$ cat config.mk
export PLATFORM = ihp-sg13g2
export DESIGN_NAME = seg_scan_driver
export DESIGN_NICKNAME = d
export VERILOG_FILES = /design/src/rtl/seg_pkg.sv /design/src/rtl/seg_hex_decode.sv /design/src/rtl/seg_scan_driver.sv
export SDC_FILE = /design/constraint.sdc
export NUM_CORES = 1
export LEC_CHECK = 0
export BUFFER_PORTS_ARGS = -buffer_cell sg13g2_buf_4
export CELL_PAD_IN_SITES_DETAIL_PLACEMENT = 0
export CELL_PAD_IN_SITES_GLOBAL_PLACEMENT = 1
export CORE_ASPECT_RATIO = 0.75
export CORE_MARGIN = 35
export CORE_UTILIZATION = 52
export CTS_CLUSTER_SIZE = 5
export DETAILED_ROUTE_END_ITERATION = 12
export GPL_ROUTABILITY_DRIVEN = 0
export PLACE_DENSITY = 0.84
export SLEW_MARGIN = 40
export SYNTH_ARGS = -nofsm -noshare
export SYNTH_HDL_FRONTEND = slang
export SYNTH_SLANG_ARGS = --single-unit
$ cat constraint.sdc
create_clock -name clk -period 4.3 [get_ports clk]
set_input_delay 0.215 -clock clk [delete_from_list [all_inputs] [get_ports clk]]
set_output_delay 0.215 -clock clk [all_outputs]
set_load 0.05 [all_outputs]
$ cat src/rtl/seg_pkg.sv
// Shared constants for the multiplexed 7-segment display driver.
// Segment patterns are active low, bit 6 = a ... bit 0 = g.
package seg_pkg;

  localparam logic [6:0] SEG_BLANK = 7'h7F;
  localparam logic [6:0] SEG_DASH  = 7'h7E;

  typedef enum int {
    SEG_G = 0,
    SEG_F = 1,
    SEG_E = 2,
    SEG_D = 3,
    SEG_C = 4,
    SEG_B = 5,
    SEG_A = 6
  } seg_bit_e;

  localparam logic [0:15][6:0] GLYPH = {
    7'h01, 7'h4F, 7'h12, 7'h06,
    7'h4C, 7'h24, 7'h20, 7'h0F,
    7'h00, 7'h04, 7'h08, 7'h60,
    7'h31, 7'h42, 7'h30, 7'h38
  };

endpackage

$ cat src/rtl/seg_hex_decode.sv
// Nibble to active-low 7-segment glyph.
// With HEX_MODE=0 the codes 10..15 show a dash.
module seg_hex_decode
  import seg_pkg::*;
#(
  parameter int HEX_MODE = 1
) (
  input  logic [3:0] nibble,
  output logic [6:0] seg
);

  always_comb begin
    seg = GLYPH[nibble];
    if (HEX_MODE == 0 && nibble > 4'd9)
      seg = SEG_DASH;
  end

endmodule

$ cat src/rtl/seg_scan_driver.sv
// Time-multiplexed common-anode display driver with tear-free
// loading, blanking, blink, decimal points and dead time.
module seg_scan_driver
  import seg_pkg::*;
#(
  parameter int NUM_DIGITS   = 4,
  parameter int SCAN_DIV     = 50000,
  parameter int DEAD_CYCLES  = 2,
  parameter int BLINK_FRAMES = 64,
  parameter int HEX_MODE     = 1
) (
  input  logic                    clk,
  input  logic                    rst_n,
  input  logic                    load_i,
  input  logic [4*NUM_DIGITS-1:0] digits_i,
  input  logic [NUM_DIGITS-1:0]   blank_i,
  input  logic [NUM_DIGITS-1:0]   blink_i,
  input  logic [NUM_DIGITS-1:0]   dp_i,
  output logic [6:0]              seg_o,
  output logic                    dp_o,
  output logic [NUM_DIGITS-1:0]   an_o,
  output logic                    frame_o
);

  localparam int PW = $clog2(SCAN_DIV);
  localparam int IW = (NUM_DIGITS > 1) ? $clog2(NUM_DIGITS) : 1;
  localparam int FW = (BLINK_FRAMES > 1) ? $clog2(BLINK_FRAMES) : 1;
  localparam int DW = 4 * NUM_DIGITS;
  localparam int NW = NUM_DIGITS;

  logic [PW-1:0] p;
  logic [IW-1:0] idx;
  logic [FW-1:0] fcnt, fcnt_d;
  logic          hidden, hidden_d;

  logic          pend_v;
  logic [DW-1:0] pend_dig;
  logic [NW-1:0] pend_blank, pend_blink, pend_dp;

  logic [DW-1:0] sh_dig, sh_dig_d;
  logic [NW-1:0] sh_blank, sh_blank_d;
  logic [NW-1:0] sh_blink, sh_blink_d;
  logic [NW-1:0] sh_dp, sh_dp_d;

  logic       last_p, last_i, dead, dark;
  logic [3:0] nibble;
  logic [6:0] glyph;

  // Shadow and blink phase are used in their next-state form so
  // digit 0 of a new frame already sees the committed value.
  always_comb begin
    last_p     = (p == PW'(SCAN_DIV - 1));
    last_i     = (idx == IW'(NUM_DIGITS - 1));
    sh_dig_d   = sh_dig;
    sh_blank_d = sh_blank;
    sh_blink_d = sh_blink;
    sh_dp_d    = sh_dp;
    fcnt_d     = fcnt;
    hidden_d   = hidden;
    if (frame_o) begin
      if (load_i) begin
        sh_dig_d   = digits_i;
        sh_blank_d = blank_i;
        sh_blink_d = blink_i;
        sh_dp_d    = dp_i;
      end else if (pend_v) begin
        sh_dig_d   = pend_dig;
        sh_blank_d = pend_blank;
        sh_blink_d = pend_blink;
        sh_dp_d    = pend_dp;
      end
      if (int'(fcnt) == BLINK_FRAMES - 1) begin
        fcnt_d   = '0;
        hidden_d = ~hidden;
      end else begin
        fcnt_d = fcnt + 1'b1;
      end
    end
    nibble = sh_dig_d[4*idx +: 4];
    dark   = sh_blank_d[idx] | (sh_blink_d[idx] & hidden_d);
    dead   = int'(p) < DEAD_CYCLES;
  end

  seg_hex_decode #(
    .HEX_MODE (HEX_MODE)
  ) u_dec (
    .nibble (nibble),
    .seg    (glyph)
  );

  always_ff @(posedge clk or negedge rst_n) begin
    if (!rst_n) begin
      p          <= '0;
      idx        <= '0;
      fcnt       <= '0;
      hidden     <= 1'b0;
      pend_v     <= 1'b0;
      pend_dig   <= '0;
      pend_blank <= '0;
      pend_blink <= '0;
      pend_dp    <= '0;
      sh_dig     <= '0;
      sh_blank   <= '0;
      sh_blink   <= '0;
      sh_dp      <= '0;
      seg_o      <= SEG_BLANK;
      dp_o       <= 1'b1;
      an_o       <= '1;
      frame_o    <= 1'b0;
    end else begin
      p <= last_p ? '0 : p + 1'b1;
      if (last_p)
        idx <= last_i ? '0 : idx + 1'b1;
      frame_o  <= last_p & last_i;
      fcnt     <= fcnt_d;
      hidden   <= hidden_d;
      sh_dig   <= sh_dig_d;
      sh_blank <= sh_blank_d;
      sh_blink <= sh_blink_d;
      sh_dp    <= sh_dp_d;
      if (frame_o) begin
        pend_v <= 1'b0;
      end else if (load_i) begin
        pend_v     <= 1'b1;
        pend_dig   <= digits_i;
        pend_blank <= blank_i;
        pend_blink <= blink_i;
        pend_dp    <= dp_i;
      end
      if (dead) begin
        an_o  <= '1;
        seg_o <= SEG_BLANK;
        dp_o  <= 1'b1;
      end else begin
        an_o  <= ~(NW'(1) << idx);
        seg_o <= dark ? SEG_BLANK : glyph;
        dp_o  <= dark | ~sh_dp_d[idx];
      end
    end
  end

endmodule

==> flow_summary.yaml <==
run_status:
  status: "finished with violations"
  violations: "max-fanout violations"
floorplanning:
  die_w_um: 213
  dieArea_um2: 37900
  die_h_um: 178
  boundaryPins: 44
  tap_cells: 0
  core-area_um2: 14600
  start_util_pct: 54.9
  row_count: 27
worst_hold_path:
  holdPathStages: 2
  min_to: "pend_dig[6]"
  min_from: "digits_i[6]"
  hold_path.class: "primary input to register"
final_layout:
  antennaDiodeCount: 0
  n_fill_cell: 644
  drive_above_1_share_pct: 14.2
  area_growth_pct: 17.9
  seq_area_um2: 4650
  multi_input_area_um2: 3010
  stdcell_count: 480
  nets: 512
synth:
  yosysTopAreaCell: "dfrbpq_1"
  syn_nets: 429
  ys_types: 32
  yosysTopAreaCellShare_pct: 58.1
  netlist_instances: 398
  ys_seq_area_share_pct: 58.1
  syn_area_um2: 8020
  syn_avg_cell_area_um2: 20.1
  ys.flop_type: "dfrbpq_1"
  ys_warn_count: 1
  ys_ff_latch: 95
  yosys-top-cells-area: "dfrbpq_1, a22oi_1, mux2_1"
critical_path:
  worst-setup-path-type: "register to register"
  r2r_end: "seg_o[5]"
  crit_required_ps: 4460
  cp-end-kind: "register"
  arrival_ps: 2320
  r2r_slack_ps: 2140
  r2r_cells: 12
  worstReg2RegStart: "frame_o"
  crit_path_start_kind: "register"
  worst-path-max-fanout: 7
placement:
  port_buffers: 43
  dp_hpwl_um: 11300
  placedCellCount: 462
  place_ws_ps: 2210
global_route:
  antenna_found_initial: 0
  grt.total_usage_pct: 5.27
  grt_max_degree: 17
  overflow: 0
  grt_pass1_wl_um: 23000
  grt_pass1_vias: 3519
pwr:
  p_leak_nw: 402
  peakVddDrop_uv: 6140
  p_comb_share_pct: 4.2
  p_sw_mw: 0.308
  p_int_mw: 1.82
  p_seq_share_pct: 57.9
  powerDensity_nw_per_um2: 225
  clkPwrFrac_pct: 37.9
  sw_frac_of_total_pct: 14.5
sta:
  fin_crit_ps: 2160
  finalSetupViolations: 0
  layout_setup_ws_ps: 2140
  slew_headroom_pct: 85.1
  worst_slew_pin_slew_ps: 374
  rsz0062_at_grt: "no"
  fin_crit_sh_pct: 50.2
  finalHoldViolCount: 0
  finClkSkew_ps: 16.3
  fmax_mhz: 463
  slew_viol_final: 0
  setup_tns_ps: 0
  drv_fanout: 1
run:
  cap_violations: 0
clock_network:
  clockRootBuffer: "buf_8"
  cts_resized: 0
  cts_buffer_depth: 2
  insertion_delay_ps: 300
  clk_pin_slew_worst_paths_ps: 30
  h-tree-depth: 4
  clock_sinks: 95
  cts_setup_buffers: 0
  cts_buffers: 17
  cts_tree: "built"
  ctsHoldBuffers: 0
drt:
  metal3_length_um: 7160
  drt_iter0_drc: 141
  wl_metal2_um: 7360
  drc: 0
  vias: 3254
  wl_per_cell_um: 30.7
  antenna_left: 0
  avgViaCountPerCell: 6.78
  first_pass_iters: 4
  route.metal4.wl_um: 187
  drt_wl_total_um: 14700
[cell usage in the layout (no fill, tap or decap), drive strengths merged]
cell	instances
a21oi	17
a221oi	6
a22oi	56
and2	23
and3	3
and4	1
buf	101
dfrbpq	95
inv	21
mux2	30
mux4	2
nand2	30
nand2b	3
nand3	5
nand3b	1
nand4	6
nor2	17
nor2b	6
nor3	4
nor4	8
o21ai	15
or2	3
or4	2
xnor2	15
xor2	10
[kinds of logic after synthesis]
family,after synthesis,share of synthesized area (%)
multiplexers,32,7.74
flip-flops,95,58.1
buffers and inverters,40,4.39
AO/OA/AOI/OAI,94,12.3
AND/OR/NAND/NOR,112,13.0
XOR/XNOR,25,4.53
[registers in the layout, summed over array words and instances, names as in the netlist, 4 cells and up]
register	flops
pend_dig	16
p	16
an_o	4
pend_dp	4
pend_blank	4
sh_blink	4
sh_dp	4
sh_dig	16
sh_blank	4
seg_o	7
fcnt	6
pend_blink	4
[area by class of cell]
| type | instances | share of cell area, % |
|---|---|---|
| clock buffer | 17 | 7.93 |
| multi-input combinational | 263 | 31.9 |
| timing repair buffer | 84 | 9.75 |
| sequential | 95 | 49.2 |
| clock inverter | 1 | 0.0576 |
| inverter | 20 | 1.17 |
[cell usage after synthesis (6+ instances only)]
library cell  instances
a21oi_1              17
a221oi_1              6
a22oi_1              56
and2_1               23
buf_1                11
dfrbpq_1             95
inv_1                19
mux2_1               30
nand2_1              30
nand4_1               6
nor2_1               16
o21ai_1              15
xnor2_1              15
xor2_1               10
[how the worst max path moves through the flow]
stage | start | to | slack [ps] | cells after the start
after detailed placement | frame_o | seg_o[5] | 2210 | 12
final | frame_o | seg_o[5] | 2140 | 12
after floorplan | frame_o | seg_o[5] | 2630 | 10
after global placement | load_i | seg_o[0] | 2300 | 11
after CTS | frame_o | seg_o[5] | 2180 | 12
after global routing | frame_o | seg_o[5] | 1970 | 12
[per-stage QoR]
stage / area, um^2 / utilization (%) / hold slack, ps / power (mW)
after floorplan: 8020 / - / 259 / 1.28
final: 9450 / 64.8 / 109 / 2.13
after detailed placement: 8700 / 59.6 / 273 / 1.33
after global routing: 9450 / 64.8 / 91.6 / 2.18
after CTS: 9450 / 64.8 / 96.1 / 2.14
after global placement: 8700 / 59.6 / 271 / 1.33
[critical path, stage by stage, from the launching register on]
cell	delay [ps]
dfrbpq_1	230
buf_1	160
inv_2	100
buf_1	150
buf_1	150
buf_1	150
a22oi_1	130
a21oi_1	110
nor4_2	270
buf_1	210
and2_1	160
xnor2_1	90
a221oi_1	120
[power groups by stage]
stage / clock network, mW / registers, mW / logic, mW
finish: 0.808 / 1.23 / 0.0886
global route: 0.844 / 1.24 / 0.0965
CTS: 0.818 / 1.23 / 0.0897
detailed placement: 0 / 1.24 / 0.0892
global placement: 0 / 1.24 / 0.0874
floorplan: 0 / 1.24 / 0.0438
[metal layers]
metal   up-vias  share of wire [%]  track usage (%)
Metal1     1676                  -                -
Metal2     1535                 50             11.9
Metal3       43                 49             9.43
Metal4        0                1.3                0
Metal5        -                  0                0
Note: power is estimated with default switching activity, not from simulation.
